--- src/rtl/seq_divider_if.sv ---
// Operand/result handshake bundle for the sequential divider.
interface seq_divider_if #(
    parameter int unsigned WIDTH = 32
);
    logic                 in_valid;
    logic                 in_ready;
    logic                 signed_op;
    logic [2*WIDTH-1:0]   dividend;
    logic [WIDTH-1:0]     divisor;
    logic                 out_valid;
    logic                 out_ready;
    logic [WIDTH-1:0]     quotient;
    logic [WIDTH-1:0]     remainder;
    logic                 error_divide_by_zero;
    logic                 overflow;

    modport master (
        output in_valid, signed_op, dividend, divisor, out_ready,
        input  in_ready, out_valid, quotient, remainder, error_divide_by_zero, overflow
    );

    modport slave (
        input  in_valid, signed_op, dividend, divisor, out_ready,
        output in_ready, out_valid, quotient, remainder, error_divide_by_zero, overflow
    );
endinterface

--- src/rtl/seq_divider.sv ---
// Iterative non-restoring divider: 2*WIDTH / WIDTH -> WIDTH quotient and remainder.
module seq_divider #(
    parameter int unsigned ARCH           = 0,
    parameter int unsigned WIDTH          = 32,
    parameter int unsigned GRP_WIDTH      = 4,
    parameter int unsigned BITS_PER_CYCLE = 1
) (
    input  logic          clk,
    input  logic          rst_n,
    seq_divider_if.slave  bus
);
    localparam int unsigned W     = WIDTH;
    localparam int unsigned RW    = WIDTH + 2;   // signed partial remainder, holds +-2*divisor
    localparam int unsigned STEPS = WIDTH / BITS_PER_CYCLE;
    localparam int unsigned CW    = $clog2(STEPS + 1);
    localparam logic [W-1:0] Q_HALF = {1'b1, {(W-1){1'b0}}};

    typedef enum logic [1:0] {IDLE, CALC, FIX, DONE} state_e;

    state_e          state_q, state_d;
    logic [CW-1:0]   cnt_q, cnt_d;
    logic [RW-1:0]   acc_q, acc_d;
    logic [W-1:0]    qr_q, qr_d;
    logic [W-1:0]    dvs_q, dvs_d;
    logic [W-1:0]    lo_q, lo_d;
    logic            sgn_q, sgn_d;
    logic            qneg_q, qneg_d;
    logic            rneg_q, rneg_d;
    logic            in_ready_q, in_ready_d;
    logic            out_valid_q, out_valid_d;
    logic [W-1:0]    quo_q, quo_d;
    logic [W-1:0]    rem_q, rem_d;
    logic            dbz_q, dbz_d;
    logic            ovf_q, ovf_d;

    logic            dvd_neg, dvs_neg, sub, ovf_chk;
    logic [2*W:0]    dvd_ext, dvd_mag;
    logic [W:0]      dvs_ext, dvs_mag;
    logic [RW-1:0]   calc_acc, calc_sh;
    logic [W-1:0]    calc_q, rem_mag;

    // One adder/subtracter row: a + b or a - b, ripple or carry-select.
    function automatic logic [RW-1:0] add_sub_row(input logic [RW-1:0] a,
                                                  input logic [RW-1:0] b,
                                                  input logic          do_sub);
        logic [RW-1:0] bx, s, s0, s1;
        logic          c, c0, c1;
        bx = b ^ {RW{do_sub}};
        s  = '0;
        s0 = '0;
        s1 = '0;
        c  = do_sub;
        if (ARCH == 0) begin
            s = a + bx + RW'(do_sub);
        end else begin
            for (int g = 0; g < int'(RW); g += int'(GRP_WIDTH)) begin
                c0 = 1'b0;
                c1 = 1'b1;
                for (int i = g; i < g + int'(GRP_WIDTH) && i < int'(RW); i++) begin
                    s0[i] = a[i] ^ bx[i] ^ c0;
                    c0    = (a[i] & bx[i]) | (c0 & (a[i] ^ bx[i]));
                    s1[i] = a[i] ^ bx[i] ^ c1;
                    c1    = (a[i] & bx[i]) | (c1 & (a[i] ^ bx[i]));
                end
                for (int i = g; i < g + int'(GRP_WIDTH) && i < int'(RW); i++) begin
                    s[i] = c ? s1[i] : s0[i];
                end
                c = c ? c1 : c0;
            end
        end
        return s;
    endfunction

    // State and datapath registers.
    always_ff @(posedge clk or negedge rst_n) begin
        if (!rst_n) begin
            state_q     <= IDLE;
            cnt_q       <= '0;
            acc_q       <= '0;
            qr_q        <= '0;
            dvs_q       <= '0;
            lo_q        <= '0;
            sgn_q       <= 1'b0;
            qneg_q      <= 1'b0;
            rneg_q      <= 1'b0;
            in_ready_q  <= 1'b0;
            out_valid_q <= 1'b0;
            quo_q       <= '0;
            rem_q       <= '0;
            dbz_q       <= 1'b0;
            ovf_q       <= 1'b0;
        end else begin
            state_q     <= state_d;
            cnt_q       <= cnt_d;
            acc_q       <= acc_d;
            qr_q        <= qr_d;
            dvs_q       <= dvs_d;
            lo_q        <= lo_d;
            sgn_q       <= sgn_d;
            qneg_q      <= qneg_d;
            rneg_q      <= rneg_d;
            in_ready_q  <= in_ready_d;
            out_valid_q <= out_valid_d;
            quo_q       <= quo_d;
            rem_q       <= rem_d;
            dbz_q       <= dbz_d;
            ovf_q       <= ovf_d;
        end
    end

    // Next-state, iteration datapath and result formatting.
    always_comb begin
        state_d = state_q;
        cnt_d   = cnt_q;
        acc_d   = acc_q;
        qr_d    = qr_q;
        dvs_d   = dvs_q;
        lo_d    = lo_q;
        sgn_d   = sgn_q;
        qneg_d  = qneg_q;
        rneg_d  = rneg_q;
        quo_d   = quo_q;
        rem_d   = rem_q;
        dbz_d   = dbz_q;
        ovf_d   = ovf_q;

        // Operand magnitudes, one bit wider so the most-negative value does not wrap.
        dvd_neg = bus.signed_op & bus.dividend[2*W-1];
        dvs_neg = bus.signed_op & bus.divisor[W-1];
        dvd_ext = {dvd_neg, bus.dividend};
        dvs_ext = {dvs_neg, bus.divisor};
        dvd_mag = dvd_neg ? -dvd_ext : dvd_ext;
        dvs_mag = dvs_neg ? -dvs_ext : dvs_ext;

        // BITS_PER_CYCLE unrolled non-restoring steps, quotient MSB first.
        calc_acc = acc_q;
        calc_q   = qr_q;
        sub      = 1'b0;
        calc_sh  = '0;
        for (int k = 0; k < int'(BITS_PER_CYCLE); k++) begin
            sub       = ~calc_acc[RW-1];
            calc_sh   = {calc_acc[RW-2:0], calc_q[W-1]};
            calc_q    = {calc_q[W-2:0], 1'b0};
            calc_acc  = add_sub_row(calc_sh, {2'b00, dvs_q}, sub);
            calc_q[0] = ~calc_acc[RW-1];
        end

        rem_mag = acc_q[RW-1] ? W'(add_sub_row(acc_q, {2'b00, dvs_q}, 1'b0)) : acc_q[W-1:0];
        ovf_chk = sgn_q && (qr_q > (qneg_q ? Q_HALF : Q_HALF - W'(1)));

        case (state_q)
            IDLE: begin
                if (bus.in_valid && in_ready_q) begin
                    sgn_d  = bus.signed_op;
                    qneg_d = dvd_neg ^ dvs_neg;
                    rneg_d = dvd_neg;
                    lo_d   = bus.dividend[W-1:0];
                    dvs_d  = dvs_mag[W-1:0];
                    acc_d  = {2'b00, dvd_mag[2*W-1:W]};
                    qr_d   = dvd_mag[W-1:0];
                    cnt_d  = '0;
                    if (bus.divisor == '0) begin
                        state_d = DONE;
                        dbz_d   = 1'b1;
                        ovf_d   = 1'b0;
                        quo_d   = '1;
                        rem_d   = bus.dividend[W-1:0];
                    end else if (dvd_mag[2*W:W] >= dvs_mag) begin
                        state_d = DONE;
                        dbz_d   = 1'b0;
                        ovf_d   = 1'b1;
                        quo_d   = '1;
                        rem_d   = bus.dividend[W-1:0];
                    end else begin
                        state_d = CALC;
                    end
                end
            end
            CALC: begin
                acc_d = calc_acc;
                qr_d  = calc_q;
                cnt_d = cnt_q + CW'(1);
                if (cnt_q == CW'(STEPS - 1)) begin
                    state_d = FIX;
                end
            end
            FIX: begin
                state_d = DONE;
                dbz_d   = 1'b0;
                if (ovf_chk) begin
                    ovf_d = 1'b1;
                    quo_d = '1;
                    rem_d = lo_q;
                end else begin
                    ovf_d = 1'b0;
                    quo_d = qneg_q ? -qr_q : qr_q;
                    rem_d = rneg_q ? -rem_mag : rem_mag;
                end
            end
            DONE: begin
                if (bus.out_ready) begin
                    state_d = IDLE;
                    dbz_d   = 1'b0;
                    ovf_d   = 1'b0;
                end
            end
            default: state_d = IDLE;
        endcase

        in_ready_d  = (state_d == IDLE);
        out_valid_d = (state_d == DONE);
    end

    assign bus.in_ready             = in_ready_q;
    assign bus.out_valid            = out_valid_q;
    assign bus.quotient             = quo_q;
    assign bus.remainder            = rem_q;
    assign bus.error_divide_by_zero = dbz_q;
    assign bus.overflow             = ovf_q;
endmodule

--- src/flat_wrapper.sv ---
// flat-port wrapper written by rule: the top's interface ports become plain ports
module seq_divider_flat 
#(
    parameter int unsigned ARCH           = 0,
    parameter int unsigned WIDTH          = 32,
    parameter int unsigned GRP_WIDTH      = 4,
    parameter int unsigned BITS_PER_CYCLE = 1
)
  (clk, rst_n, bus_in_valid, bus_signed_op, bus_dividend, bus_divisor, bus_out_ready, bus_in_ready, bus_out_valid, bus_quotient, bus_remainder, bus_error_divide_by_zero, bus_overflow);
  seq_divider_if #(.WIDTH(WIDTH)) bus_i ();
  input  logic clk;
  input  logic rst_n;
  input wire logic [$bits(bus_i.in_valid)-1:0] bus_in_valid;
  input wire logic [$bits(bus_i.signed_op)-1:0] bus_signed_op;
  input wire logic [$bits(bus_i.dividend)-1:0] bus_dividend;
  input wire logic [$bits(bus_i.divisor)-1:0] bus_divisor;
  input wire logic [$bits(bus_i.out_ready)-1:0] bus_out_ready;
  output wire logic [$bits(bus_i.in_ready)-1:0] bus_in_ready;
  output wire logic [$bits(bus_i.out_valid)-1:0] bus_out_valid;
  output wire logic [$bits(bus_i.quotient)-1:0] bus_quotient;
  output wire logic [$bits(bus_i.remainder)-1:0] bus_remainder;
  output wire logic [$bits(bus_i.error_divide_by_zero)-1:0] bus_error_divide_by_zero;
  output wire logic [$bits(bus_i.overflow)-1:0] bus_overflow;
  assign bus_i.in_valid = bus_in_valid;
  assign bus_i.signed_op = bus_signed_op;
  assign bus_i.dividend = bus_dividend;
  assign bus_i.divisor = bus_divisor;
  assign bus_i.out_ready = bus_out_ready;
  assign bus_in_ready = bus_i.in_ready;
  assign bus_out_valid = bus_i.out_valid;
  assign bus_quotient = bus_i.quotient;
  assign bus_remainder = bus_i.remainder;
  assign bus_error_divide_by_zero = bus_i.error_divide_by_zero;
  assign bus_overflow = bus_i.overflow;
  seq_divider #(.ARCH(ARCH), .WIDTH(WIDTH), .GRP_WIDTH(GRP_WIDTH), .BITS_PER_CYCLE(BITS_PER_CYCLE)) u_core (.clk(clk), .rst_n(rst_n), .bus(bus_i));
endmodule
--- config.mk ---
export PLATFORM = ihp-sg13g2
export DESIGN_NAME = seq_divider_flat
export DESIGN_NICKNAME = d
export VERILOG_FILES = /design/src/rtl/seq_divider_if.sv /design/src/rtl/seq_divider.sv /design/src/flat_wrapper.sv
export SDC_FILE = /design/constraint.sdc
export NUM_CORES = 1
export LEC_CHECK = 0
export ABC_CLOCK_PERIOD_IN_PS = 4400
export BUFFER_PORTS_ARGS = -buffer_cell sg13g2_buf_4
export CAP_MARGIN = 20
export CELL_PAD_IN_SITES_DETAIL_PLACEMENT = 1
export CELL_PAD_IN_SITES_GLOBAL_PLACEMENT = 2
export CORE_UTILIZATION = 25
export CTS_CLUSTER_DIAMETER = 30
export CTS_CLUSTER_SIZE = 4
export DETAILED_ROUTE_END_ITERATION = 12
export HOLD_SLACK_MARGIN = 0.03
export PLACE_DENSITY = 0.64
export SKIP_CTS_REPAIR_TIMING = 1
export SLEW_MARGIN = 30
export SYNTH_ARGS = -nofsm -noshare
export SYNTH_HDL_FRONTEND = slang
export SYNTH_SLANG_ARGS = --single-unit
--- constraint.sdc ---
create_clock -name clk -period 4.4 [get_ports clk]
set_input_delay 0.44 -clock clk [delete_from_list [all_inputs] [get_ports clk]]
set_output_delay 0.44 -clock clk [all_outputs]
set_load 0.01 [all_outputs]
--- ihp-sg13g2_excerpts/config.mk ---
# Excerpt of ihp-sg13g2/config.mk
# The design's config.mk overrides what is set with ?=.
export DONT_USE_CELLS += \
sg13g2_lgcp_1 \
sg13g2_sighold \
sg13g2_slgcp_1 \
sg13g2_dfrbp_2
export IO_PLACER_V ?= Metal2
export IO_PLACER_H ?= Metal3
export MIN_ROUTING_LAYER    ?= Metal2
export MAX_ROUTING_LAYER    ?= Metal5
--- ihp-sg13g2_excerpts/tech.lef ---
# Excerpt of ihp-sg13g2/lef/sg13g2_tech.lef
LAYER Metal1
  TYPE ROUTING ;
  DIRECTION HORIZONTAL ;
  PITCH 0.42 ;
  WIDTH 0.16 ;
END Metal1
LAYER Metal2
  TYPE ROUTING ;
  DIRECTION VERTICAL ;
  PITCH 0.48 ;
  WIDTH 0.20 ;
END Metal2
LAYER Metal3
  TYPE ROUTING ;
  DIRECTION HORIZONTAL ;
  PITCH 0.42 ;
  WIDTH 0.20 ;
END Metal3
LAYER Metal4
  TYPE ROUTING ;
  DIRECTION VERTICAL ;
  PITCH 0.48 ;
  WIDTH 0.20 ;
END Metal4
LAYER Metal5
  TYPE ROUTING ;
  DIRECTION HORIZONTAL ;
  PITCH 0.42 ;
  WIDTH 0.20 ;
END Metal5
# Excerpt of ihp-sg13g2/lef/sg13g2_stdcell.lef
SITE CoreSite
  CLASS CORE ;
  SIZE 0.48 BY 3.78 ;
END CoreSite
--- ihp-sg13g2_excerpts/setRC.tcl ---
# Excerpt of ihp-sg13g2/setRC.tcl
# Resistance in kohm and capacitance in pF, per um of wire. Final timing uses extracted values instead.
set_layer_rc -layer Metal2 -resistance 2.53519E-03 -capacitance 1.69121E-04
set_layer_rc -layer Metal3 -resistance 1.54329E-03 -capacitance 1.82832E-04
set_layer_rc -layer Metal4 -resistance 6.31424E-04 -capacitance 1.66454E-04
set_layer_rc -layer Metal5 -resistance 6.84051E-04 -capacitance 8.57431E-05
set_wire_rc -signal -resistance 2.07259E-03 -capacitance 1.73072E-04
set_wire_rc -clock -resistance 2.48603E-03 -capacitance 1.44812E-04
--- ihp-sg13g2_excerpts/cells.lib ---
/* Parts of the Liberty data used for synthesis and timing (excerpt, values as in the source). It
   holds, for a selection of cell families, the type with the most instances after synthesis of the
   first run. It also covers part of the worst setup path after layout of the first run. Delay
   tables are given for some arcs of that path, cut to the rows and columns near its slews and
   loads. Where several tables fit an arc's edges, the slowest sets its delay; tables that set no
   delay on this path are left out. The other tables are samples, cut to their first index points.
   Everything else is left out. */
/* ihp-sg13g2/lib/sg13g2_stdcell_typ_1p20V_25C.lib */
library (sg13g2_stdcell_typ_1p20V_25C) {
  delay_model : table_lookup;
  capacitive_load_unit (1,pf);
  leakage_power_unit : "1pW";
  time_unit : "1ns";
  voltage_unit : "1V";
  input_threshold_pct_fall : 50;
  input_threshold_pct_rise : 50;
  nom_temperature : 25;
  nom_voltage : 1.2;
  output_threshold_pct_fall : 50;
  output_threshold_pct_rise : 50;
  slew_lower_threshold_pct_fall : 20;
  slew_lower_threshold_pct_rise : 20;
  slew_upper_threshold_pct_fall : 80;
  slew_upper_threshold_pct_rise : 80;
  operating_conditions (sg13g2_stdcell_typ_1p20V_25C) {
    process : 1;
    temperature : 25;
    voltage : 1.2;
  }
  power_lut_template (POWER_7x7ds1) {
    variable_1 : input_transition_time;
    variable_2 : total_output_net_capacitance;
  }
  lu_table_template (TIMING_DELAY_7x7ds1) {
    variable_1 : input_net_transition;
    variable_2 : total_output_net_capacitance;
  }
  cell (sg13g2_a22oi_1) {
    area : 10.8486;
    pin (Y) {
      direction : "output";
      function : "!((A1*A2)+(B1*B2))";
      timing () {
        related_pin : "A2";
        timing_sense : negative_unate;
        timing_type : combinational;
        when : "(A1 * B1)";
        cell_rise (TIMING_DELAY_7x7ds1) {
          index_1 ("0.0186, 0.0966");
          index_2 ("0.001, 0.0234");
          values ( \
            "0.0613914, 0.19217", \
            "0.0914372, 0.225951" \
          );
        }
      }
    }
    pin (A1) {
      direction : "input";
      capacitance : 0.00310361;
      rise_capacitance : 0.00308057;
      fall_capacitance : 0.00312665;
    }
    pin (A2) {
      direction : "input";
      capacitance : 0.00309569;
      rise_capacitance : 0.00314706;
      fall_capacitance : 0.00304433;
    }
    pin (B1) {
      direction : "input";
      capacitance : 0.00303787;
      rise_capacitance : 0.00317505;
      fall_capacitance : 0.0029007;
    }
    pin (B2) {
      direction : "input";
      capacitance : 0.00301539;
      rise_capacitance : 0.00307879;
      fall_capacitance : 0.002952;
    }
  }
  cell (sg13g2_and4_1) {
    area : 14.5152;
    pin (X) {
      direction : "output";
      function : "(A*B*C*D)";
      timing () {
        related_pin : "C";
        timing_sense : positive_unate;
        timing_type : combinational;
        cell_rise (TIMING_DELAY_7x7ds1) {
          index_1 ("0.0966, 0.174, 0.3294, 0.6408");
          index_2 ("0.001, 0.0234");
          values ( \
            "0.163985, 0.247489", \
            "0.185561, 0.270213", \
            "0.219531, 0.307341", \
            "0.270197, 0.363509" \
          );
        }
      }
    }
    pin (A) {
      direction : "input";
      capacitance : 0.00236977;
      rise_capacitance : 0.0023564;
      fall_capacitance : 0.00238314;
    }
    pin (B) {
      direction : "input";
      capacitance : 0.00249579;
      rise_capacitance : 0.00253026;
      fall_capacitance : 0.00246131;
    }
    pin (C) {
      direction : "input";
      capacitance : 0.00249119;
      rise_capacitance : 0.00253497;
      fall_capacitance : 0.00244741;
    }
    pin (D) {
      direction : "input";
      capacitance : 0.00249915;
      rise_capacitance : 0.00255237;
      fall_capacitance : 0.00244592;
    }
  }
  cell (sg13g2_buf_1) {
    area : 7.2576;
    cell_leakage_power : 110.317;
    pin (X) {
      direction : "output";
      function : "A";
    }
    pin (A) {
      direction : "input";
      capacitance : 0.00226339;
      rise_capacitance : 0.00229273;
      fall_capacitance : 0.00223405;
    }
  }
  cell (sg13g2_buf_2) {
    area : 9.072;
    pin (X) {
      direction : "output";
      function : "A";
      timing () {
        related_pin : "A";
        timing_sense : positive_unate;
        timing_type : combinational;
        cell_fall (TIMING_DELAY_7x7ds1) {
          index_1 ("0.0186, 0.0966, 0.174");
          index_2 ("0.001, 0.0468");
          values ( \
            "0.0610477, 0.122568", \
            "0.0973287, 0.160149", \
            "0.121182, 0.185907" \
          );
        }
      }
    }
    pin (A) {
      direction : "input";
      capacitance : 0.00261926;
      rise_capacitance : 0.002663;
      fall_capacitance : 0.00257552;
    }
  }
  cell (sg13g2_nand2_1) {
    area : 7.2576;
    cell_leakage_power : 81.2456;
    pin (Y) {
      direction : "output";
      function : "!(A*B)";
    }
    pin (A) {
      direction : "input";
      capacitance : 0.00288593;
      rise_capacitance : 0.00292764;
      fall_capacitance : 0.00284422;
    }
    pin (B) {
      direction : "input";
      capacitance : 0.00297812;
      rise_capacitance : 0.00309603;
      fall_capacitance : 0.0028602;
    }
  }
  cell (sg13g2_nand3_1) {
    area : 9.072;
    pin (Y) {
      direction : "output";
      function : "!(A*B*C)";
      timing () {
        related_pin : "B";
        timing_sense : negative_unate;
        timing_type : combinational;
        cell_rise (TIMING_DELAY_7x7ds1) {
          index_1 ("0.0966, 0.174");
          index_2 ("0.001, 0.0234");
          values ( \
            "0.057047, 0.136423", \
            "0.0721303, 0.171405" \
          );
        }
      }
    }
    pin (A) {
      direction : "input";
      capacitance : 0.00287977;
      rise_capacitance : 0.00291574;
      fall_capacitance : 0.0028438;
    }
    pin (B) {
      direction : "input";
      capacitance : 0.00300949;
      rise_capacitance : 0.00311491;
      fall_capacitance : 0.00290407;
    }
    pin (C) {
      direction : "input";
      capacitance : 0.00297917;
      rise_capacitance : 0.00310025;
      fall_capacitance : 0.00285809;
    }
  }
  cell (sg13g2_nor2_1) {
    area : 7.2576;
    cell_leakage_power : 82.9235;
    pin (Y) {
      direction : "output";
      function : "!(A+B)";
    }
    pin (A) {
      direction : "input";
      capacitance : 0.00304068;
      rise_capacitance : 0.00301218;
      fall_capacitance : 0.00306918;
    }
    pin (B) {
      direction : "input";
      capacitance : 0.00291906;
      rise_capacitance : 0.00299277;
      fall_capacitance : 0.00284534;
    }
  }
  cell (sg13g2_nor4_2) {
    area : 21.7728;
    pin (Y) {
      direction : "output";
      function : "!(A+B+C+D)";
      timing () {
        related_pin : "B";
        timing_sense : negative_unate;
        timing_type : combinational;
        cell_rise (TIMING_DELAY_7x7ds1) {
          index_1 ("0.0186, 0.0966, 0.174, 0.3294");
          index_2 ("0.0468, 0.078");
          values ( \
            "0.381209, 0.565723", \
            "0.407908, 0.592791", \
            "0.429142, 0.614416", \
            "0.469407, 0.655678" \
          );
        }
      }
    }
    pin (A) {
      direction : "input";
      capacitance : 0.00575888;
      rise_capacitance : 0.00569235;
      fall_capacitance : 0.0058254;
    }
    pin (B) {
      direction : "input";
      capacitance : 0.00571716;
      rise_capacitance : 0.00569981;
      fall_capacitance : 0.0057345;
    }
    pin (C) {
      direction : "input";
      capacitance : 0.00567206;
      rise_capacitance : 0.00570015;
      fall_capacitance : 0.00564397;
    }
    pin (D) {
      direction : "input";
      capacitance : 0.00553397;
      rise_capacitance : 0.00571868;
      fall_capacitance : 0.00534926;
    }
  }
  cell (sg13g2_o21ai_1) {
    area : 9.072;
    cell_leakage_power : 126.64;
    pin (Y) {
      direction : "output";
      function : "!((A1+A2)*B1)";
      internal_power () {
        related_pin : "B1";
        rise_power (POWER_7x7ds1) {
          index_1 ("0.0186, 0.0966");
          index_2 ("0.001, 0.0234");
          values ( \
            "0.00172614, 0.00224959", \
            "0.00156982, 0.00200902" \
          );
        }
      }
    }
    pin (A1) {
      direction : "input";
      capacitance : 0.00337155;
      rise_capacitance : 0.00346418;
      fall_capacitance : 0.00327892;
    }
    pin (A2) {
      direction : "input";
      capacitance : 0.0033406;
      rise_capacitance : 0.00352754;
      fall_capacitance : 0.00315366;
    }
    pin (B1) {
      direction : "input";
      capacitance : 0.00320963;
      rise_capacitance : 0.00329962;
      fall_capacitance : 0.00311964;
    }
  }
}
# Yosys cells after proc, flatten, opt, wreduce, memory -nomap -nowiden
# Cells that the tools add are included.
[totals]
input_bits = 101
output_inout_bits = 68
word_cells = 89
register_bits = 209
[op_classes]
reduce_logical = 12
order_cmp = 2
n_eq_ne = 8
bitwise_logic = 6
add_sub_neg = 8
muxes = 38
[ops]
columns = ["cell", "count"]
rows = [
  ["32-bit two-way mux", 13],
  ["32-bit one-hot mux with 2 select lines", 3],
  ["34-bit one-hot mux with 2 select lines", 1],
  ["65-bit two-way mux", 1],
  ["65-bit negator", 1],
  ["32-bit negator", 2],
  ["34-bit by 1-bit adder with 34-bit output", 1],
  ["34-bit adder", 1],
  ["34-bit two-way mux", 1],
  ["32-bit by 34-bit XOR with 34-bit output", 1],
  ["33-bit greater-or-equal comparator", 1],
  ["33-bit two-way mux", 1],
  ["33-bit negator", 1],
  ["32-bit adder", 1],
  ["32-bit > comparator", 1],
  ["32-bit zero test", 1],
  ["6-bit one-hot mux with 2 select lines", 1],
  ["2-bit two-way mux", 5],
  ["1-bit two-way mux", 8],
  ["2-bit one-hot mux with 4 select lines", 1],
  ["6-bit by 1-bit adder with 6-bit output (second input constant)", 1],
  ["2-bit equality test (second input constant)", 3],
  ["6-bit by 5-bit equality test with 1-bit output (second input constant)", 1],
  ["6-bit two-way mux", 1],
  ["15 further kinds", 22],
]

# Logic depth before layout (Yosys ltp)
# Gate-level depths: netlist of the first run.
[depth]
word_depth = 9
mapped_depth = 26
ltp_nobuf = 18

# Worst setup path after synthesis of the first run
# OpenSTA, ideal clock, no wires.
[synth_path]
path_type = "in2reg"
startpoint = "input bus_dividend[1]"
endpoint = "register u_core.rem_q[19], in the netlist u_core.bus.remainder[19]"
path_stages = 26
t_arrival_ns = 3.211
setup_ns = 0.118
path_buffers = 9
setup_slack_ns = 1.071
t_required_ns = 4.282
cell_sequence = "buf_4 nor4_2 and4_1 buf_2 nand3b_1 buf_4 nor4_2 and3_1 buf_2 nand3_1 buf_1 or3_1 buf_2 o21ai_1 xnor2_1 and2_1 nor4_1 a21oi_1 o21ai_1 a221oi_1 o21ai_1 nand2_1 buf_2 buf_8 buf_4 mux2_1"
[synth_via]
elab_chain_len = 5
[synth_rtl]
columns = ["element", "line_no", "source"]
rows = [
  ["start: declaration", "flat_wrapper.sv:15", "input wire logic [$bits(bus_i.dividend)-1:0] bus_dividend;"],
  ["65-bit negator", "seq_divider.sv:132", "dvd_mag = dvd_neg ? -dvd_ext : dvd_ext;"],
  ["65-bit two-way mux", "seq_divider.sv:132", ""],
  ["33-bit greater-or-equal comparator", "seq_divider.sv:168", "end else if (dvd_mag[2*W:W] >= dvs_mag) begin"],
  ["3-bit by 1-bit inequality test with 1-bit output (no source line)", "n/a", ""],
  ["3-bit AND reduction (no source line)", "n/a", ""],
  ["end signal: assignment", "seq_divider.sv:105", "rem_q <= rem_d;"],
  ["end: declaration", "seq_divider.sv:32", "logic [W-1:0] rem_q, rem_d;"],
]
# Every way passes these cells.
# A chain may end at the register's enable or synchronous reset.

# Worst setup path after layout of the first run
[layout_path]
startpoint = "input bus_dividend[1]"
endpoint = "register u_core.quo_q[27], in the netlist u_core.bus.quotient[27]"
[layout_via]
elab_chain_len = 5
[layout_rtl]
columns = ["element", "line_no", "source"]
rows = [
  ["65-bit negator", "seq_divider.sv:132", ""],
  ["65-bit two-way mux", "seq_divider.sv:132", ""],
  ["33-bit greater-or-equal comparator", "seq_divider.sv:168", ""],
  ["3-bit by 1-bit inequality test with 1-bit output (no source line)", "n/a", ""],
  ["3-bit AND reduction (no source line)", "n/a", ""],
  ["end signal: assignment", "seq_divider.sv:104", "quo_q <= quo_d;"],
  ["end: declaration", "seq_divider.sv:31", "logic [W-1:0] quo_q, quo_d;"],
]
# Every way passes these cells.

# Cells and area after synthesis of the first run, for the excerpt's cell types
[synth_cells_by_type]
columns = ["cell", "count", "total_area_um2"]
rows = [
  ["o21ai_1", 305, 2767.0],
  ["buf_1", 265, 1923.3],
  ["nor2_1", 265, 1923.3],
  ["nand2_1", 263, 1908.7],
  ["a22oi_1", 114, 1236.7],
  ["nand3_1", 83, 753.0],
  ["buf_2", 38, 344.7],
  ["and4_1", 8, 116.1],
  ["nor4_2", 7, 152.4],
  ["other types (27)", 1420, 23795.9],
  ["all cells", 2768, 34921.1],
]

# Slew, load and delay along the final worst setup path of the first run
# Extracted parasitics: loads include the wires, and delays are computed at the effective capacitance, not at the whole load.
[layout_launch]
path_type = "in2reg"
input_arrival_ns = 0.4400
[layout_path_arcs]
columns = ["cell", "arc", "edge_in_out", "input_wire_delay_ns", "input_transition_ns", "fanout", "load_cap_pF", "arc_delay_ns"]
rows = [
  ["buf_4", "A -> X", "fall -> fall", 0.0008, 0.0016, 6, 0.0324, 0.0758],
  ["nor4_2", "A -> Y", "fall -> rise", 0.0004, 0.0376, 3, 0.0178, 0.2178],
  ["and4_1", "C -> X", "rise -> rise", 0.0004, 0.2015, 3, 0.0154, 0.2463],
  ["nand3b_1", "B -> Y", "rise -> fall", 0.0001, 0.0868, 3, 0.0163, 0.1762],
  ["nor4_2", "B -> Y", "fall -> rise", 0.0002, 0.1589, 4, 0.0478, 0.4296],
  ["and3_1", "A -> X", "rise -> rise", 0.0029, 0.4429, 2, 0.0064, 0.2159],
  ["buf_1", "A -> X", "rise -> rise", 0.0000, 0.0554, 5, 0.0336, 0.1592],
  ["nand4_1", "A -> Y", "rise -> fall", 0.0013, 0.1425, 2, 0.0109, 0.1802],
  ["buf_1", "A -> X", "fall -> fall", 0.0003, 0.1920, 2, 0.0095, 0.1308],
  ["nor3_2", "C -> Y", "fall -> rise", 0.0001, 0.0428, 2, 0.0151, 0.1176],
  ["nand2b_2", "B -> Y", "rise -> fall", 0.0002, 0.1270, 4, 0.0188, 0.1039],
  ["nand2_1", "A -> Y", "fall -> rise", 0.0001, 0.0823, 1, 0.0061, 0.0584],
  ["xnor2_1", "B -> Y", "rise -> rise", 0.0000, 0.0576, 5, 0.0262, 0.2144],
  ["a22oi_1", "A2 -> Y", "rise -> fall", 0.0003, 0.2377, 1, 0.0029, 0.1217],
  ["nand3b_1", "A_N -> Y", "fall -> fall", 0.0000, 0.0700, 1, 0.0038, 0.1139],
  ["nand3_1", "B -> Y", "fall -> rise", 0.0000, 0.1017, 1, 0.0114, 0.0956],
  ["a221oi_1", "A2 -> Y", "rise -> fall", 0.0002, 0.0740, 1, 0.0069, 0.1060],
  ["buf_2", "A -> X", "fall -> fall", 0.0001, 0.0996, 1, 0.0239, 0.1294],
  ["o21ai_1", "A2 -> Y", "fall -> rise", 0.0009, 0.0501, 2, 0.0097, 0.1328],
  ["nand2_1", "B -> Y", "rise -> fall", 0.0001, 0.1399, 2, 0.0342, 0.2280],
  ["buf_8", "A -> X", "fall -> fall", 0.0006, 0.2146, 8, 0.0597, 0.1557],
  ["buf_8", "A -> X", "fall -> fall", 0.0005, 0.0435, 7, 0.0347, 0.0867],
  ["buf_2", "A -> X", "fall -> fall", 0.0006, 0.0284, 8, 0.0335, 0.1090],
  ["a22oi_1", "A2 -> Y", "fall -> rise", 0.0005, 0.0634, 1, 0.0055, 0.1054],
]
[layout_capture]
t_arrival_ns = 4.1611
t_required_ns = 4.5809
setup_slack_ns = 0.4198

==> reports/metrics.yaml, run 1 <==
outcome:
  status: "finished with violations"
  violations: "max-fanout violations"
power:
  power.density_nw_per_um2: 380.3
  leakage_nw: 6029
  ir_drop_mv: 7.337
  p_total_w: 0.01577
timing:
  fin_crit_sh_pct: 90.46
  hold_viol_final: 0
  maxSlewViolCount: 0
  finalSetupTns_ns: 0
  layout_min_cycle_time_ns: 3.980
  setup_violations: 0
  drv_fanout: 1
  clock_skew_ns: 0.01192
  rsz0062_at_grt: "no"
  max_freq_mhz: 251.2
  worstMarginPinSlew_ns: 0.6143
  slew_headroom_pct: 75.50
floorplanning:
  pin_count: 169
  die_x_um: 408.8
  tap_cells: 0
  start_util_pct: 25.25
  die_y_um: 408.8
  die_area_um2: 167100
  rows: 98
  core_um2: 138300
synthesis:
  syn_inst: 2768
  synth.area.top_cells: "dfrbpq_1 29%, xnor2_1 8.8%, o21ai_1 7.9%, buf_1 5.5%, nor2_1 5.5%"
  syn_area_um2: 34930
  syn_nets: 2869
  synth-seq-cells: 209
  yosysTopAreaCellShare_pct: 29.32
  yosysUniqueCellTypes: 36
  yosysWarnings: 1
  yosys.area.top_type: "dfrbpq_1"
  ys_seq_area_share_pct: 29.32
  ys.flop_type: "dfrbpq_1"
  avgSynthCellArea_um2: 12.62
clock_network:
  clock_latency_ns: 0.32
  cts_root_buf: "buf_16"
  cts_tree: "built"
  h-tree-depth: 4
  clk_pin_slew_ns: 0.02
  clockBufferDepth: 3
  numCtsBuffers: 86
  clock-sinks: 209
setup_path:
  crit_path_start_kind: "primary input"
  timing.rr.start: "u_core.acc_q[33]$_DFFE_PN0P_"
  criticalPathCategory: "primary input to register"
  cp.buffers_inverters: 7
  r2r_setup_slack_ns: 0.50
  path_max_fanout: 8
  cp.arrival_ns: 4.16
  worstRegToRegCells: 21
  slowest_delay_ns: 0.43
  slowest_stage: "nor4_2"
  cpLargestDelayFamily: "simple AND/OR/NAND/NOR gates"
  critPathCaptureType: "register"
  cp_data_required_time_ns: 4.58
  crit_chain: "buf_4, nor4_2, and4_1, nand3b_1, nor4_2, and3_1, buf_1, nand4_1, buf_1, nor3_2, nand2b_2, nand2_1, xnor2_1, a22oi_1, nand3b_1, nand3_1, a221oi_1, buf_2, o21ai_1, nand2_1, buf_8, buf_8, buf_2, a22oi_1"
  timing.rr.end: "u_core.acc_q[33]$_DFFE_PN0P_"
final_layout:
  final_cells: 3019
  finalNetCount: 3075
  mostFrequentLayoutCells: "305 x o21ai_1, 265 x nor2_1, 263 x nand2_1"
  drive_gt1_share_pct: 10.63
  diodes: 0
  layout_commonest_cell: "o21ai_1"
  fillerInstances: 10300
  syn2layout_area_growth_pct: 18.73
hold_path:
  hold_path.startpoint: "u_core.dvs_q[30]$_DFFE_PN0P_"
  worstHoldEndpoint: "u_core.dvs_q[30]$_DFFE_PN0P_"
  hold_path_class: "register to register"
  hold-path-cell-count: 2
route:
  vias_per_cell: 6.485
  ant_nets: 0
  vias: 19580
  firstDrtPassIters: 5
  wl_per_cell_um: 35.22
  wirelength_um: 106300
  detail_route.iter0.violations: 972
  drc: 0
global_route:
  grt_pass1_wl_um: 158100
  grt_start_max_net_pins: 17
  grt_pass1_vias: 20970
  grt_usage_pct: 8.167
  grt_overflow: 0
  antenna_found_initial: 1
placement:
  dp_cells: 2885
  gp_congestion: 0.4910
  dp_hpwl_um: 89040
  place.port_buffers: 168
job:
  maxCapViolations: 0
-- metal layers --
| metal | share of wire [%] | wire, µm | track usage (%) | vias up |
|---|---|---|---|---|
| Metal1 | - | - | - | 9972 |
| Metal3 | 48 | 51330 | 14.12 | 245 |
| Metal2 | 50 | 53110 | 18.86 | 9358 |
| Metal4 | 1.8 | 1870 | 0.04244 | 2 |
| Metal5 | 0.013 | 14 | 0 | - |
-- worst reg2reg max path, stage delays in order, from the launching register on --
cell and delay [ns]:
dfrbpq_1 0.34, buf_2 0.19, buf_2 0.17, buf_1 0.18, a221oi_1 0.07, a21oi_1 0.12
a21oi_1 0.06, o21ai_1 0.18, a221oi_1 0.31, o21ai_1 0.15, and4_1 0.26, a221oi_1 0.15
nor3_1 0.19, a221oi_1 0.19, a21oi_1 0.23, a22oi_1 0.12, nor3_1 0.13, buf_1 0.14
mux2_1 0.19, nand3b_1 0.08, mux2_1 0.21, a21o_1 0.12
-- cell usage after synthesis (all sizes together), types with 18 or more instances --
cell / n
inv: 168
xor2: 71
buf: 329
mux2: 66
nor4: 38
a21oi: 201
a21o: 27
a221oi: 63
and3: 18
and2: 65
or2: 30
or3: 23
nand2: 263
nor3: 80
nand4: 31
nor2: 265
o21ai: 305
nand3: 83
nand2b: 50
xnor2: 212
nor2b: 23
a22oi: 114
dfrbpq: 209
-- logic make-up (layout without fill, tap and decap cells) --
kind of cell	count (synthesis)	count (layout)	share of synthesized area (%)
AOI/OAI and AO/OA	710	710	20.32
xor gates and xnor gates	283	283	11.76
buffers and inverters	497	748	10.33
DFF	209	209	29.32
muxes	66	66	3.429
and+or+nand+nor	1003	1003	24.84
-- metrics by stage --
step | instance area (µm²) | hold slack, ns | setup slack, ns | util, %
after floorplan | 34930 | 0.2625 | 1.071 | -
after global placement | 36810 | 0.2737 | 0.1526 | 26.61
after detailed placement | 36810 | 0.2778 | 0.07433 | 26.61
after CTS | 41450 | 0.2834 | 0.3656 | 29.97
after global routing | 41470 | 0.2893 | 0.1070 | 29.98
final | 41470 | 0.2829 | 0.4198 | 29.98
-- registers in the layout, summed over array words and instances, names as in the netlist --
| name | cells |
|---|---|
| u_core.bus.remainder | 32 |
| u_core.bus.out_valid | 1 |
| u_core.cnt_q | 6 |
| u_core.acc_q | 34 |
| u_core.qneg_q | 1 |
| u_core.state_q | 2 |
| u_core.sgn_q | 1 |
| u_core.qr_q | 32 |
| u_core.dvs_q | 32 |
| u_core.bus.error_divide_by_zero | 1 |
| u_core.rneg_q | 1 |
| u_core.bus.in_ready | 1 |
| u_core.bus.overflow | 1 |
| u_core.bus.quotient | 32 |
| u_core.lo_q | 32 |
-- area by class of cell --
cell class	instances	area [µm²]	share of cell area, %
multi-input cells	2062	21080	50.83
flip-flops and latches	209	10240	24.69
repair buffers	447	4590	11.07
clock buffers	98	4424	10.67
inverters	168	916.3	2.210
clock inverters	35	219.5	0.5294
-- worst max path at each step --
stage,start,to,slack [ns],cells after the start
2_1_floorplan,bus_dividend[1],u_core.bus.remainder[19]$_DFFE_PN0P_,1.07,26
3_3_place_gp,bus_dividend[1],u_core.bus.overflow$_DFFE_PN0P_,0.15,24
3_5_place_dp,bus_dividend[1],u_core.bus.quotient[27]$_DFFE_PN0P_,0.07,24
4_1_cts,u_core.acc_q[0]$_DFFE_PN0P_,u_core.bus.remainder[31]$_DFFE_PN0P_,0.37,18
5_1_grt,bus_dividend[1],u_core.bus.remainder[8]$_DFFE_PN0P_,0.11,24
6_report,bus_dividend[1],u_core.bus.quotient[27]$_DFFE_PN0P_,0.42,24
-- where the power goes --
part | total, W | switching, W | internal (W)
registers | 0.00436 | 0.000583 | 0.00378
logic | 0.00712 | 0.00418 | 0.00294
clock network | 0.00429 | 0.00105 | 0.00323
Power figures use the tool's default switching activity.
==> run 2: changes to the inputs <==
- ABC_AREA: not set -> 1
- PLACE_DENSITY: 0.64 -> 0.65
- SLEW_MARGIN: 30 -> not set
==> run 2 against run 1 <==
The run still ends with max-fanout violations unresolved; count of clock-buffer cells in the layout stayed put; clock power hardly changed; final cell count is 5.2% lower; worst setup slack worse by 0.059 ns; clock skew is 0.0030 ns lower; area after synthesis is 13% lower; combinational power is 14% lower; register-to-register slack better by 0.07 ns; non-clock buffer count is 78 lower; sequential share of layout area is 2.6 points higher; final area is 9.4% lower; global-route usage is 0.77 points lower.
==> reports/metrics.yaml, run 2 <==
synthesis:
  syn_inst: 2491  # -10%
  ys.flop_type: "dfrbpq_1"
  synth_mux_area_share_pct: 0.7133  # -2.7 points
  netlist_top_cells_count: "427 x nand2_1, 304 x nor2_1, 285 x inv_1"
  synth_xor_xnor_area_share_pct: 8.464  # -3.3 points
  yosysWarnings: 1  # unchanged
  synth-simple-area-share_pct: 29.89  # +5.1 points
  syn_area_um2: 30530  # -13%
  synth-seq-cells: 209  # unchanged
  yosys.area.top_type: "dfrbpq_1"
  synth.area.top_cells: "dfrbpq_1 34%, nand2_1 10%, o21ai_1 7.4%, nor2_1 7.2%, xnor2_1 7.1%"
  yosysUniqueCellTypes: 37  # +2.8%
  avgSynthCellArea_um2: 12.26  # -2.9%
  ys_seq_area_share_pct: 33.54  # +4.2 points
  synth_comb_area_leader: "simple AND/OR/NAND/NOR gates"
  synth_compound_area_share_pct: 16.60  # -3.7 points
  yosysTopAreaCellShare_pct: 33.54  # +4.2 points
  yosysMostFrequentCell: "nand2_1"
  syn_nets: 2592  # -9.7%
timing:
  worstMarginPinSlew_ns: 0.4866  # -0.1276 ns
  maxSlewViolCount: 0  # unchanged
  fin_crit_sh_pct: 91.79  # +1.3 points
  layout_min_cycle_time_ns: 4.039  # +0.05860 ns
  finalSetupTns_ns: 0  # unchanged
  slew_headroom_pct: 80.59  # +5.1 points
  setup_violations: 0  # unchanged
  clock_skew_ns: 0.008946  # -0.002969 ns
  drv_fanout: 1  # unchanged
  max_freq_mhz: 247.6  # -1.5%
  hold_viol_final: 0  # unchanged
  hold_slack_ns: 0.2863  # +0.003402 ns
clock_network:
  clock-sinks: 209  # unchanged
  h-tree-depth: 4  # unchanged
  cts_root_buf: "buf_16"
  cts_tree: "built"
  clock_latency_ns: 0.33  # about the same
  numCtsBuffers: 90  # +4.7%
  clockBufferDepth: 3  # unchanged
  clk_pin_slew_ns: 0.02  # about the same
power:
  p_total_w: 0.01465  # -7.1%
  p_seq_share_pct: 29.1  # +1.4 points
  pwr-share-comb_pct: 41.7  # -3.5 points
  p_sw_share_pct: 35.91  # -0.94 points
  p_int_w: 0.009383  # -5.7%
  leakage_nw: 5203  # -14%
  ir_drop_mv: 10.02  # +37%
  clock_power_share_pct: 29.2  # +2.0 points
  power.density_nw_per_um2: 389.8  # +2.5%
  switchingPower_w: 0.005260  # -9.5%
final_layout:
  layout_commonest_cell: "nand2_1"
  diodes: 0  # unchanged
  final_util_pct: 30.96  # +0.99 points
  drive_gt1_share_pct: 13.95  # +3.3 points
  finalNetCount: 2916  # -5.2%
  largest_reg_flops: 34  # unchanged
  final_area_um2: 37570  # -9.4%
  mostFrequentLayoutCells: "426 x nand2_1, 309 x inv_1, 304 x nor2_1"
  syn2layout_area_growth_pct: 23.08
  regMostFlops: "u_core.acc_q"
job:
  maxCapViolations: 0  # unchanged
global_route:
  grt_overflow: 0  # unchanged
  grt_start_max_net_pins: 17  # unchanged
  grt_pass1_wl_um: 126400  # -20%
  grt_usage_pct: 7.399  # -0.77 points
  antenna_found_initial: 0  # -1
  grt_pass1_vias: 17700  # -16%
setup_path:
  cp.arrival_ns: 4.23  # +0.07 ns
  cp_data_required_time_ns: 4.59  # about the same
  path_max_fanout: 8  # unchanged
  timing.rr.start: "u_core.acc_q[33]$_DFFE_PN0P_"
  crit_path_start_kind: "primary input"
  criticalPathCategory: "primary input to register"
  slowest_stage: "xnor2_1"
  worstRegToRegCells: 38  # +81%
  slowest_delay_ns: 0.23  # -0.20 ns
  critPathCaptureType: "register"
  crit_top_cell: "nand2_2"
  startpoint: "bus_dividend[0]"
outcome:
  violations: "max-fanout violations"
  status: "finished with violations"
placement:
  gp_congestion: 0.4989  # +1.6%
  place.port_buffers: 168  # unchanged
  dp_hpwl_um: 71140  # -20%
  placed_area_um2: 32800  # -11%
floorplanning:
  rows: 92  # -6.1%
  pin_count: 169  # unchanged
  die_x_um: 384.4  # -6.0%
  tap_cells: 0  # unchanged
  die_y_um: 384.4  # -6.0%
  core_um2: 121400  # -12%
  start_util_pct: 25.16  # -0.091 points
  die_area_um2: 147800  # -12%
route:
  ant_nets: 0  # unchanged
  vias: 16740  # -14%
  detail_route.iter0.violations: 635  # -35%
  firstDrtPassIters: 6  # +1
  drc: 0  # unchanged
  wirelength_um: 84430  # -21%
  wl_per_cell_um: 29.51  # -16%
  vias_per_cell: 5.852  # -9.7%
hold_path:
  hold_path.startpoint: "u_core.cnt_q[3]$_DFFE_PN0P_"
  hold_path_class: "register to register"
  hold-path-cell-count: 1  # -1
## run 2: final cells by class
cell class	instances	area [µm²]
fill	9094	83780
multi-input combinational	1838	17000
sequential	209	10240
clock buffer	98	4424
timing repair buffer	369	3939
inverter	307	1729
clock inverter	40	246.8
## run 2: power groups by stage
stage / Sequential (W) / Clock, W / Combinational (W)
2_1_floorplan: 0.00411 / 0 / 0.00462
6_report: 0.00426 / 0.00428 / 0.00610
3_5_place_dp: 0.00429 / 0 / 0.00611
5_1_grt: 0.00436 / 0.00443 / 0.00695
3_3_place_gp: 0.00428 / 0 / 0.00600
4_1_cts: 0.00428 / 0.00431 / 0.00615
## run 2: path summary, 6_finish.rpt
check                                                      end  slack [ns]
min in group asynchronous           u_core.qr_q[8]$_DFFE_PN0P_        0.34
setup reg to reg                    u_core.qr_q[0]$_DFFE_PN0P_        0.57
hold / removal                     u_core.cnt_q[3]$_DFFE_PN0P_        0.29
hold reg to reg                    u_core.cnt_q[3]$_DFFE_PN0P_        0.29
max in group asynchronous         u_core.dvs_q[14]$_DFFE_PN0P_        2.78
setup / recovery           u_core.bus.remainder[4]$_DFFE_PN0P_        0.36
## run 2: stage by stage
stage               worst slack, ns  cells
detailed placement          -0.1580   2713
global route             -0.0002522   2861
CTS                          0.1647   2851
finish                       0.3612   2861
global placement           -0.02263   2713
floorplan                    0.9687   2491
## run 2: per-layer routing
metal	track usage, %	vias up	wire length (µm)
Metal1	-	8858	-
Metal2	17.46	7715	44310
Metal3	12.54	165	39070
Metal4	0	6	1011
Metal5	0	-	36
## run 2: kinds of logic (layout without fill, tap and decap cells)
kind of cell | count (synthesis) | after routing
flops | 209 | 209
simple gates | 1117 | 1117
compound gates | 531 | 531
xor+xnor | 178 | 178
mux | 12 | 12
buf+inv | 444 | 814
## run 2: worst max-delay path: cells and delay by family
kind	cells	cell delay (ns)
AOI/OAI and AO/OA	4	0.32
xor gates and xnor gates	1	0.23
buffers and inverters	6	0.52
and+or+nand+nor	29	2.76
